### config.mk
export PLATFORM = ihp-sg13g2
export DESIGN_NAME = serial_word_assembler
export DESIGN_NICKNAME = d
export VERILOG_FILES = /design/src/rtl/lfsr_link_pkg.sv /design/src/rtl/serial_gap_timer.sv /design/src/rtl/serial_word_assembler.sv
export SDC_FILE = /design/constraint.sdc
export NUM_CORES = 1
export LEC_CHECK = 0
export ABC_AREA = 1
export BUFFER_PORTS_ARGS = -buffer_cell sg13g2_buf_2
export CORE_AREA = 20 20 83 86
export CTS_CLUSTER_DIAMETER = 40
export CTS_CLUSTER_SIZE = 7
export DETAILED_ROUTE_END_ITERATION = 10
export DIE_AREA = 0 0 103 106
export GPL_TIMING_DRIVEN = 0
export PLACE_DENSITY_LB_ADDON = 0.2
export SETUP_SLACK_MARGIN = 0.2
export SLEW_MARGIN = 20
export SYNTH_ARGS = -nofsm -noshare
export SYNTH_HDL_FRONTEND = slang
export SYNTH_SLANG_ARGS = --single-unit
export TNS_END_PERCENT = 20
### constraint.sdc
create_clock -name Clock -period 1.9 [get_ports Clock]
set_input_delay 0.095 -clock Clock [delete_from_list [all_inputs] [get_ports Clock]]
set_output_delay 0.095 -clock Clock [all_outputs]
set_load 0.01 [all_outputs]
### src/rtl/lfsr_link_pkg.sv
// Shared definitions for the LFSR serial link: state encoding, default sizing
// and the gap-counter width helper.
package lfsr_link_pkg;

    typedef enum logic {
        ST_IDLE  = 1'b0,
        ST_SHIFT = 1'b1
    } link_state_e;

    localparam int unsigned DEFAULT_DATA_WIDTH     = 8;
    localparam int unsigned DEFAULT_TIMEOUT_CYCLES = 16;

    // Counter width that holds 0..timeout, never narrower than one bit.
    function automatic int unsigned gap_width(input int unsigned timeout);
        return (timeout < 2) ? 1 : $clog2(timeout + 1);
    endfunction

endpackage

### src/rtl/serial_gap_timer.sv
// Counts consecutive idle cycles inside a frame and flags the cycle in which
// the idle run reaches TIMEOUT_CYCLES. A timeout of 0 never expires.
module serial_gap_timer
    import lfsr_link_pkg::*;
#(
    parameter int unsigned TIMEOUT_CYCLES = DEFAULT_TIMEOUT_CYCLES
) (
    input  logic Clock,
    input  logic Reset,
    input  logic run,
    input  logic kick,
    input  logic clear,
    output logic expired_c
);

    localparam int unsigned GAP_W = gap_width(TIMEOUT_CYCLES);

    logic [GAP_W-1:0] gap_q;
    logic [GAP_W-1:0] gap_d;

    generate
        if (TIMEOUT_CYCLES == 0) begin : g_no_timeout
            assign expired_c = 1'b0;
        end else begin : g_timeout
            // Expires on the idle cycle that brings the count up to the limit.
            assign expired_c = run && (gap_q == GAP_W'(TIMEOUT_CYCLES - 1));
        end
    endgenerate

    always_comb begin
        gap_d = gap_q;
        if (clear || kick || expired_c) begin
            gap_d = '0;
        end else if (run) begin
            gap_d = gap_q + GAP_W'(1);
        end
    end

    always_ff @(posedge Clock or negedge Reset) begin
        if (!Reset) begin
            gap_q <= '0;
        end else begin
            gap_q <= gap_d;
        end
    end

endmodule

### src/rtl/serial_word_assembler.sv
// Rebuilds LSB-first serial words into parallel words on a valid/ready port,
// reporting mid-frame gap timeouts and words lost to a full output slot.
module serial_word_assembler
    import lfsr_link_pkg::*;
#(
    parameter int unsigned DATA_WIDTH     = DEFAULT_DATA_WIDTH,
    parameter int unsigned TIMEOUT_CYCLES = DEFAULT_TIMEOUT_CYCLES
) (
    input  logic                  Clock,
    input  logic                  Reset,
    input  logic                  Clear,
    input  logic                  Ser_In,
    input  logic                  Ser_Valid,
    output logic [DATA_WIDTH-1:0] Data_Out,
    output logic                  Data_Valid,
    input  logic                  Data_Ready,
    output logic                  Busy,
    output logic                  Frame_Error,
    output logic                  Overrun
);

    localparam int unsigned CNT_W = $clog2(DATA_WIDTH + 1);

    generate
        if (DATA_WIDTH < 2) begin : g_bad_width
            $error("serial_word_assembler: DATA_WIDTH must be at least 2");
        end
    endgenerate

    link_state_e           state_q, state_d;
    logic [DATA_WIDTH-1:0] sh_q, sh_d;
    logic [CNT_W-1:0]      cnt_q, cnt_d;
    logic [DATA_WIDTH-1:0] data_q, data_d;
    logic                  dvalid_q, dvalid_d;
    logic                  ferr_q, ferr_d;
    logic                  ovr_q, ovr_d;

    logic [DATA_WIDTH-1:0] shifted;
    logic [CNT_W-1:0]      cnt_inc;
    logic                  gap_run;
    logic                  gap_expired_c;

    assign shifted = {Ser_In, sh_q[DATA_WIDTH-1:1]};
    assign cnt_inc = cnt_q + CNT_W'(1);
    assign gap_run = (state_q == ST_SHIFT) && !Ser_Valid && !Clear;

    serial_gap_timer #(
        .TIMEOUT_CYCLES(TIMEOUT_CYCLES)
    ) u_gap_timer (
        .Clock    (Clock),
        .Reset    (Reset),
        .run      (gap_run),
        .kick     (Ser_Valid),
        .clear    (Clear),
        .expired_c(gap_expired_c)
    );

    // Next-state, shift/assembly and output-slot control.
    always_comb begin
        state_d  = state_q;
        sh_d     = sh_q;
        cnt_d    = cnt_q;
        data_d   = data_q;
        dvalid_d = dvalid_q && !Data_Ready;
        ferr_d   = 1'b0;
        ovr_d    = 1'b0;

        if (Clear) begin
            state_d  = ST_IDLE;
            cnt_d    = '0;
            dvalid_d = 1'b0;
        end else if (Ser_Valid) begin
            sh_d = shifted;
            if (cnt_inc == CNT_W'(DATA_WIDTH)) begin
                state_d = ST_IDLE;
                cnt_d   = '0;
                // The slot is usable if empty or being accepted on this edge.
                if (!dvalid_q || Data_Ready) begin
                    data_d   = shifted;
                    dvalid_d = 1'b1;
                end else begin
                    ovr_d = 1'b1;
                end
            end else begin
                state_d = ST_SHIFT;
                cnt_d   = cnt_inc;
            end
        end else if ((state_q == ST_SHIFT) && gap_expired_c) begin
            state_d = ST_IDLE;
            cnt_d   = '0;
            ferr_d  = 1'b1;
        end
    end

    always_ff @(posedge Clock or negedge Reset) begin
        if (!Reset) begin
            state_q  <= ST_IDLE;
            sh_q     <= '0;
            cnt_q    <= '0;
            data_q   <= '0;
            dvalid_q <= 1'b0;
            ferr_q   <= 1'b0;
            ovr_q    <= 1'b0;
        end else begin
            state_q  <= state_d;
            sh_q     <= sh_d;
            cnt_q    <= cnt_d;
            data_q   <= data_d;
            dvalid_q <= dvalid_d;
            ferr_q   <= ferr_d;
            ovr_q    <= ovr_d;
        end
    end

    assign Data_Out    = data_q;
    assign Data_Valid  = dvalid_q;
    assign Busy        = (state_q == ST_SHIFT);
    assign Frame_Error = ferr_q;
    assign Overrun     = ovr_q;

endmodule

==> flow_summary.ini, run 1 <==
[outcome]
outcome = finished, final reports clean

[grt]
grt.total_usage = 0.0504
overflow = 0
antenna_found_initial = 0
grt_pass1_wl_mm = 6.06
grt_max_degree = 9
grt_pass1_vias = 1019

[placed_design]
dpl.cell_count = 158
io_buffers = 17
place_congestion = 0.503
dpl.hpwl_mm = 2.76

[min_path]
min_path_type = input pin to register

[clocking]
clock-sinks = 28
cts-root-buf = buf_2
cts_hold_buffers = 0
insertion_delay_ps = 200
clk_path_buf_depth = 2
post-cts-setup-buffer-count = 0
cts_buffers = 5
clk_pin_slew_ps = 80
ctsResizeCount = 0
htreeDepth = 2
cts_tree = done

[die]
num_tap_cells = 0
die-area_um2 = 10900
fp-row-count = 16
fp.dieW_um = 103
start_util = 0.600
die_h_um = 106
core_um2 = 3770
io_pins = 18

[pwr]
combPwrFrac = 0.065
seqPwrFrac = 0.784
power_density_nw_per_um2 = 434
power.switching_mw = 0.172
internal_power_mw = 0.926
pwr-share-clk = 0.151
peakVddDrop_mv = 4.10
p_leak_nw = 88.9
swShare = 0.157

[setup_path]
rrSetupSlack_ps = 890
worstSetupPathType = register to register
start_kind = register
r2r-start = cnt_q[0]
path_max_fanout = 8
critPathCapture = Data_Out[5]
cpPeakStageDelay_ps = 230
r2r_cells = 6
critPathCaptureType = register
crit_required_ps = 1990
worstPathCellList = nand2_2 -> nor3_2 -> buf_2 -> buf_1 -> nand4_1 -> nand2_1
timing.rr.end = Data_Out[5]
cp.arrival_ps = 1100
startpoint = cnt_q[0]
crit_slowest_cell = dfrbpq_1

[flow_run]
max_cap_viol_count = 0

[route]
wl_metal2_mm = 1.95
dr_total_vias = 925
drt_iter0_drc = 49
drc = 0
drt-total-wl_mm = 3.58
route.metal3.wl_mm = 1.62
dr_wl_metal4_um = 7
via_per_inst = 5.67
final_antenna_net_count = 0
drt_pass1_iterations = 4
wl_per_cell_um = 22.0

[synthesis]
synthFlopType = dfrbpq_1
synth_commonest_cells = 30 x nand2_1, 28 x dfrbpq_1, 16 x inv_1, 8 x nand4_1
synth.avg_cell_area_um2 = 17.1
synth.distinct_cells = 21
synth_area_um2 = 2260
ys_ff_latch = 28
ys_seq_area_frac = 0.606
synth.most_common_cell = nand2_1
synth_top_area_cell = dfrbpq_1
synthesis.nets = 138
yosys-top-cells-area = dfrbpq_1 61%, nand2_1 9.6%, inv_1 3.8%, nand4_1 3.8%, o21ai_1 2.8%
synthCells = 132
ys_warn_count = 1
netlist.area_leader.share = 0.606

[sta]
tightest_slew_ps = 224
grt_setup_unrepaired = no
setup_tns_ps = 0
fin_crit_ps = 1010
hold_viol_final = 0
fin_skew_ps = 1.68
setup_viol = 0
finalCritPeriodShare = 0.533
slew_headroom = 0.911
drv_fanout = 0
fmax_ghz = 0.987
slew_violations = 0

[finish]
fillers = 196
syn_to_final_growth_pct = 11.7
fin_cells = 163
final-seq-area_um2 = 1370
multiInputGateArea_um2 = 726
diodes = 0
drive_gt1_frac = 0.209
finalNetCount = 171
## stage by stage
stage	utilization	power (mW)	worst slack, ps	instance area (um^2)	hold WS [ps]
2_1_floorplan	-	0.917	1180	2260	177
3_3_place_gp	0.640	0.938	1080	2420	272
3_5_place_dp	0.658	0.949	927	2480	277
4_1_cts	0.670	1.10	902	2530	55.4
5_1_grt	0.670	1.13	782	2530	42.6
6_report	0.670	1.10	887	2530	61.7
## cells in the final DEF, fill, tap and decap left out, drive strengths merged
master / n
buf: 37
nand2: 33
dfrbpq: 28
inv: 16
nor2: 9
nand4: 8
o21ai: 7
nand3: 6
a21oi: 6
nor3: 5
nand2b: 4
nor2b: 2
xor2: 1
mux2: 1
## worst min-delay path by stage
stage | startpoint | end | depth (start not counted)
2_1_floorplan | Clear | Data_Valid | 1
3_3_place_gp | Ser_In | sh_q[7] | 3
3_5_place_dp | Data_Out[7] | Data_Out[7] | 2
4_1_cts | Ser_In | sh_q[7] | 3
5_1_grt | Ser_In | sh_q[7] | 3
6_report | Ser_In | sh_q[7] | 3
## state kept, by name (all words and copies together) (netlist names)
name and count:
Busy 1, u_gap_timer.gap_q 5, Data_Out 8, Overrun 1, sh_q 7, Data_Valid 1
Frame_Error 1, cnt_q 4
## final cells by class
cell class | count | share of cell area
flip-flops and latches | 28 | 0.543
multi-input cells | 82 | 0.287
repair buffers | 26 | 0.0869
inverters | 16 | 0.0345
plain buffers | 6 | 0.0309
clock buffers | 5 | 0.0179
## cells by family (layout without fill, tap and decap cells)
logic type | Yosys count | count (layout) | share of synthesized area
AO/OA/AOI/OAI | 13 | 13 | 0.0521
flip-flops | 28 | 28 | 0.606
buffers and inverters | 22 | 53 | 0.0730
XOR/XNOR | 1 | 1 | 0.00642
multiplexers | 1 | 1 | 0.00802
AND/OR/NAND/NOR | 67 | 67 | 0.254
## power groups by stage
stage	logic, mW	clock network, mW	registers [mW]
floorplan	0.0444	0	0.873
global placement	0.0628	0	0.876
detailed placement	0.0713	0	0.877
CTS	0.0717	0.169	0.861
global route	0.0799	0.188	0.862
finish	0.0709	0.166	0.861
## layer usage
| layer | track usage | vias to the layer above | share of wire |
|---|---|---|---|
| Metal5 | 0 | - | 0 |
| Metal4 | 0 | 0 | 0.0020 |
| Metal3 | 0.0813 | 2 | 0.45 |
| Metal2 | 0.127 | 413 | 0.55 |
| Metal1 | - | 510 | - |
## critical path: cells and delay by family, from the launching register on
family	cells	cell delay, ps
buffers and inverters	2	270
and+or+nand+nor	4	400
DFF	1	230
Note: power is estimated with default switching activity, not from simulation.
==> inputs of run 2 (changes only) <==
--- a/config.mk
+++ b/config.mk
@@ -5,13 +5,13 @@
 export SDC_FILE = /design/constraint.sdc
 export NUM_CORES = 1
 export LEC_CHECK = 0
-export ABC_AREA = 1
+export ABC_AREA = 0
 export BUFFER_PORTS_ARGS = -buffer_cell sg13g2_buf_2
-export CORE_AREA = 20 20 83 86
+export CORE_MARGIN = 20
+export CORE_UTILIZATION = 49
 export CTS_CLUSTER_DIAMETER = 40
 export CTS_CLUSTER_SIZE = 7
 export DETAILED_ROUTE_END_ITERATION = 10
-export DIE_AREA = 0 0 103 106
 export GPL_TIMING_DRIVEN = 0
 export PLACE_DENSITY_LB_ADDON = 0.2
 export SETUP_SLACK_MARGIN = 0.2
==> constraint.sdc (replaced) <==
create_clock -name Clock -period 0.85 [get_ports Clock]
set_input_delay 0.0425 -clock Clock [delete_from_list [all_inputs] [get_ports Clock]]
set_output_delay 0.0425 -clock Clock [all_outputs]
set_load 0.01 [all_outputs]
==> run 2 against run 1 <==
The flow now finishes with violations (negative setup slack). Largest cell class unchanged. Flip-flop and latch count did not move. Synthesized area fell by 8.4%. Via count fell by 20%. Design area fell by 0.36%. Sequential power rose by 130%. Highest routed layer unchanged. Clock power rose to 2.5 times the previous value. Sequential share of layout area rose by 0.63 points. Largest power group unchanged. Synthesized cell count fell by 35%. Maximum frequency rose by 12%.
==> flow_summary.ini, run 2 <==
[grt]
overflow = 0
antenna_found_initial = 0
grt.total_usage = 0.0438
grt_pass1_vias = 834
grt_max_degree = 9
grt_pass1_wl_mm = 5.05

[outcome]
violations = negative setup slack
outcome = finished, violations left

[placed_design]
io_buffers = 17
dpl.hpwl_mm = 2.13
placedInstanceArea_um2 = 2280
place_worst_setup_slack_ps = -121
place_congestion = 0.515
dpl.cell_count = 109

[synthesis]
synth.avg_cell_area_um2 = 24.1
synthesis.nets = 92
ys_seq_area_frac = 0.662
ys_ff_latch = 28
synth_commonest_cells = 28 x dfrbpq_1, 15 x mux2_1, 8 x nor2_1, 6 x nand3_1, 6 x o21ai_1
synthFlopType = dfrbpq_1
synthCells = 86
synth_area_um2 = 2070
synth.distinct_cells = 20
ys_warn_count = 1
synth.most_common_cell = dfrbpq_1
netlist.area_leader.share = 0.662
synth_top_area_cell = dfrbpq_1
yosys-top-cells-area = dfrbpq_1 66%, mux2_1 13%, nor2_1 2.8%, nand3_1 2.6%, o21ai_1 2.6%

[sta]
fin_crit_ps = 907
finalCritPeriodShare = 1.07
slew_headroom = 0.910
setup_viol = 8
whs_ps = 22.8
fmax_ghz = 1.10
drv_fanout = 0
slew_violations = 0
layout_setup_ws_ps = -57.2
hold_viol_final = 0
tightest_slew_ps = 226
grt_setup_unrepaired = yes
fin_skew_ps = 6.75
setup_tns_ps = -442

[setup_path]
worstSetupPathType = register to register
cp.depth = 5
cpPeakStageDelay_ps = 210
r2r_cells = 5
crit_family = simple AND/OR/NAND/NOR gates
crit_slowest_cell = dfrbpq_2
r2r-start = cnt_q[1]
critical_path_buf_inv_count = 1
cp.arrival_ps = 1010
critPathCaptureType = register
worstPathCellList = nand3_1 -> nor3_1 -> and2_1 -> buf_8 -> mux2_1
start_kind = register
critPathCapture = Data_Out[5]
rrSetupSlack_ps = -60
path_max_fanout = 8
startpoint = cnt_q[1]
timing.rr.end = Data_Out[5]
crit_required_ps = 950

[pwr]
peakVddDrop_mv = 7.68
report.power.total_mw = 2.60
power_density_nw_per_um2 = 1030
p_leak_nw = 105

[clocking]
clock-sinks = 28
clk_pin_slew_ps = 80
htreeDepth = 2
cts-root-buf = buf_2
insertion_delay_ps = 210
cts_tree = done
cts_buffers = 5
clk_path_buf_depth = 2

[finish]
syn_to_final_growth_pct = 21.5
diodes = 0
final_cell_mix = 24 x buf_2, 22 x dfrbpq_1, 15 x mux2_1
fin_util = 0.643
fillers = 182
drive_gt1_frac = 0.305
fin_cells = 128
fin_area_um2 = 2520
final_common_cell = buf_2
largest_reg_flops = 8
finalNetCount = 133

[route]
drt-total-wl_mm = 3.08
drt_pass1_iterations = 4
drc = 0
drt_iter0_drc = 30
final_antenna_net_count = 0
route.metal3.wl_mm = 1.49
dr_total_vias = 744
wl_metal2_mm = 1.57
dr_wl_metal4_um = 18
via_per_inst = 5.81
wl_per_cell_um = 24.1

[die]
start_util = 0.529
io_pins = 18
die_h_um = 105
fp.dieW_um = 105
fp-row-count = 16
core_um2 = 3920
die-area_um2 = 11000
num_tap_cells = 0

[min_path]
min_path_type = input pin to register
hold_depth = 3

[flow_run]
max_cap_viol_count = 0
run 2: layout make-up:
cell class | count | area, um^2 | share of cell area
multi-input combinational | 55 | 677 | 0.269
timing repair buffer | 34 | 356 | 0.141
clock buffer | 8 | 67.1 | 0.0267
sequential | 28 | 1380 | 0.549
buffer | 2 | 30.8 | 0.0122
inverter | 1 | 5.44 | 0.00216
run 2: how the worst min path moves through the flow:
stage | endpoint | slack [ps] | from
after floorplan | cnt_q[3] | 100 | Clear
after global placement | cnt_q[3] | 200 | Clear
after detailed placement | cnt_q[3] | 210 | Clear
after CTS | sh_q[7] | 20 | Ser_In
after global routing | Overrun | 4 | Data_Ready
final | Overrun | 20 | Data_Ready
run 2: layer usage:
metal,up-vias,part of all wire,track usage
Metal2,338,0.51,0.104
Metal4,0,0.0058,0
Metal5,-,0,0
Metal3,6,0.48,0.0747
Metal1,400,-,-
run 2: worst reg2reg max path, stage delays in order, from the launching register on:
cell,delay [ps]
dfrbpq_2,210
nand3_1,110
nor3_1,110
and2_1,130
buf_8,100
mux2_1,160
run 2: repair_timing:
action | CTS | global route
hold endpoints to repair | 2 | 1
gates resized for setup | 8 | 5
setup buffers | 9 | 0
hold buffers | 1 | 1
pin swaps | 11 | 7
endpoints found under the setup margin | 25 | 22
run 2: kinds of logic after synthesis:
| family | synth area share |
|---|---|
| AOI/OAI and AO/OA | 0.0306 |
| and+or+nand+nor | 0.116 |
| DFF | 0.662 |
| xor gates and xnor gates | 0.0420 |
| muxes | 0.131 |
| buffers and inverters | 0.0175 |
run 2: where the power goes:
part	total (mW)	switching [mW]	internal, mW
sequential	2.01	0.0593	1.95
clock	0.417	0.259	0.158
combinational	0.175	0.0653	0.109
total	2.60	0.384	2.21
==> inputs of run 3 (changes only) <==
--- a/config.mk
+++ b/config.mk
@@ -12,9 +12,8 @@
 export CTS_CLUSTER_DIAMETER = 40
 export CTS_CLUSTER_SIZE = 7
 export DETAILED_ROUTE_END_ITERATION = 10
-export GPL_TIMING_DRIVEN = 0
 export PLACE_DENSITY_LB_ADDON = 0.2
-export SETUP_SLACK_MARGIN = 0.2
+export SETUP_SLACK_MARGIN = 0.4
 export SLEW_MARGIN = 20
 export SYNTH_ARGS = -nofsm -noshare
 export SYNTH_HDL_FRONTEND = slang
==> run 3 against run 2 <==
The flow still finishes with violations (negative setup slack). Routed wire length grew 2.4%. First-iteration DRC count grew 13%. Global-route usage grew 0.087 points. Design area grew 0.79%. Worst setup slack lost 0.84 ps. Via count grew 1.1%. Total power is essentially flat.
==> flow_summary.ini, run 3 (same netlist as run 2, synthesis figures left out) <==
[outcome]
outcome = finished, violations left
violations = negative setup slack

[sta]
finalCritPeriodShare = 1.07
hold_viol_final = 0
layout_setup_ws_ps = -58.1
fin_skew_ps = 6.60
setup_viol = 9
slew_violations = 0
tightest_slew_ps = 231
setup_tns_ps = -400
whs_ps = 21.6
slew_headroom = 0.908
drv_fanout = 0
fmax_ghz = 1.10
grt_setup_unrepaired = yes
fin_crit_ps = 908

[finish]
finalNetCount = 136
final_cell_mix = 24 x buf_2, 18 x dfrbpq_1, 18 x buf_1
diodes = 0
fin_area_um2 = 2540
drive_gt1_frac = 0.344
fin_util = 0.648
largest_reg_flops = 8
syn_to_final_growth_pct = 22.5
final_common_cell = buf_2
fin_cells = 131

[setup_path]
r2r-start = cnt_q[2]
timing.rr.end = Data_Out[1]
critPathCaptureType = register
crit_required_ps = 940
worstPathCellList = nand3_1 -> nor3_2 -> and2_1 -> buf_8 -> mux2_1
rrSetupSlack_ps = -60
path_max_fanout = 8
crit_slowest_cell = dfrbpq_2
r2r_cells = 5
cpPeakStageDelay_ps = 210
start_kind = register
cp.arrival_ps = 1000
worstSetupPathType = register to register

[placed_design]
dpl.hpwl_mm = 2.41
place_congestion = 0.512
placedInstanceArea_um2 = 2350
io_buffers = 17
dpl.cell_count = 119

[die]
die-area_um2 = 11000
io_pins = 18
fp-row-count = 16
num_tap_cells = 0
fp.dieW_um = 105
core_um2 = 3920
die_h_um = 105
start_util = 0.529

[clocking]
cts_buffers = 5
clock-sinks = 28
insertion_delay_ps = 210
htreeDepth = 2
clk_pin_slew_ps = 80
clk_path_buf_depth = 2
cts-root-buf = buf_2
cts_tree = done

[flow_run]
max_cap_viol_count = 0

[pwr]
seqPwrFrac = 0.776
power.switching_mw = 0.386
power_density_nw_per_um2 = 1020
peakVddDrop_mv = 8.09
p_leak_nw = 102
swShare = 0.148
pwr-share-clk = 0.161
combPwrFrac = 0.063
internal_power_mw = 2.21

[route]
wl_per_cell_um = 24.1
via_per_inst = 5.74
final_antenna_net_count = 0
dr_total_vias = 752
drt_pass1_iterations = 4
drt-total-wl_mm = 3.15
drt_iter0_drc = 34
drc = 0

[grt]
grt.total_usage = 0.0446
antenna_found_initial = 0
grt_pass1_wl_mm = 5.22
overflow = 0
grt_pass1_vias = 852
grt_max_degree = 9

[min_path]
min_path_type = input pin to async pin
==> run 3: cell count changes in the layout (fill, tap and decap cells not counted), sizes merged <==
cell / change
buf: +5
dlygate4sd3: -2
==> run 3: worst max path at each step <==
stage	start	end	slack, ps
floorplan	Busy	cnt_q[3]	-6
global placement	cnt_q[2]	Data_Out[6]	-10
detailed placement	u_gap_timer.gap_q[1]	cnt_q[1]	-30
CTS	cnt_q[2]	Data_Out[1]	-40
global route	cnt_q[2]	Data_Out[1]	-120
finish	cnt_q[2]	Data_Out[1]	-60
==> run 3: cell type report <==
type,instances,area [um^2]
Clock buffer,8,67.1
Fill cell,189,1380
Inverter,1,5.44
Multi-Input combinational cell,55,686
Sequential cell,28,1390
Timing Repair Buffer,39,390
==> run 3: repair_timing <==
action / 4_1_cts / 5_1_grt
hold buffers: 0 / 0
gates cloned: 0 / 0
setup buffers: 4 / 0
pin swaps: 9 / 5
gates resized for setup: 10 / 10
setup endpoints to repair: 40 / 40
==> run 3: per-stage QoR <==
step,total power [mW],worst slack (ps)
after floorplan,2.12,-5.79
after global placement,2.19,-13.7
after detailed placement,2.20,-34.9
after CTS,2.60,-38.3
after global routing,2.67,-122
final,2.60,-58.1
==> run 3: power groups by stage <==
stage	Sequential, mW	Combinational, mW	Clock (mW)
after floorplan	2.03	0.0912	0
after global placement	2.04	0.151	0
after detailed placement	2.05	0.155	0
after CTS	2.01	0.159	0.434
after global routing	2.02	0.181	0.472
final	2.02	0.165	0.418
==> run 3: per-layer routing <==
| metal | up-vias | wire length (um) | GRT usage |
|---|---|---|---|
| Metal3 | 4 | 1440 | 0.0747 |
| Metal2 | 342 | 1710 | 0.108 |
| Metal5 | - | 0 | 0 |
| Metal1 | 406 | - | - |
| Metal4 | 0 | 8 | 0 |
==> run 3: critical path, delay by kind of cell (launching register included) <==
family	cells	cell delay [ps]
and+or+nand+nor	3	330
muxes	1	160
buffers and inverters	1	90
DFF	1	210
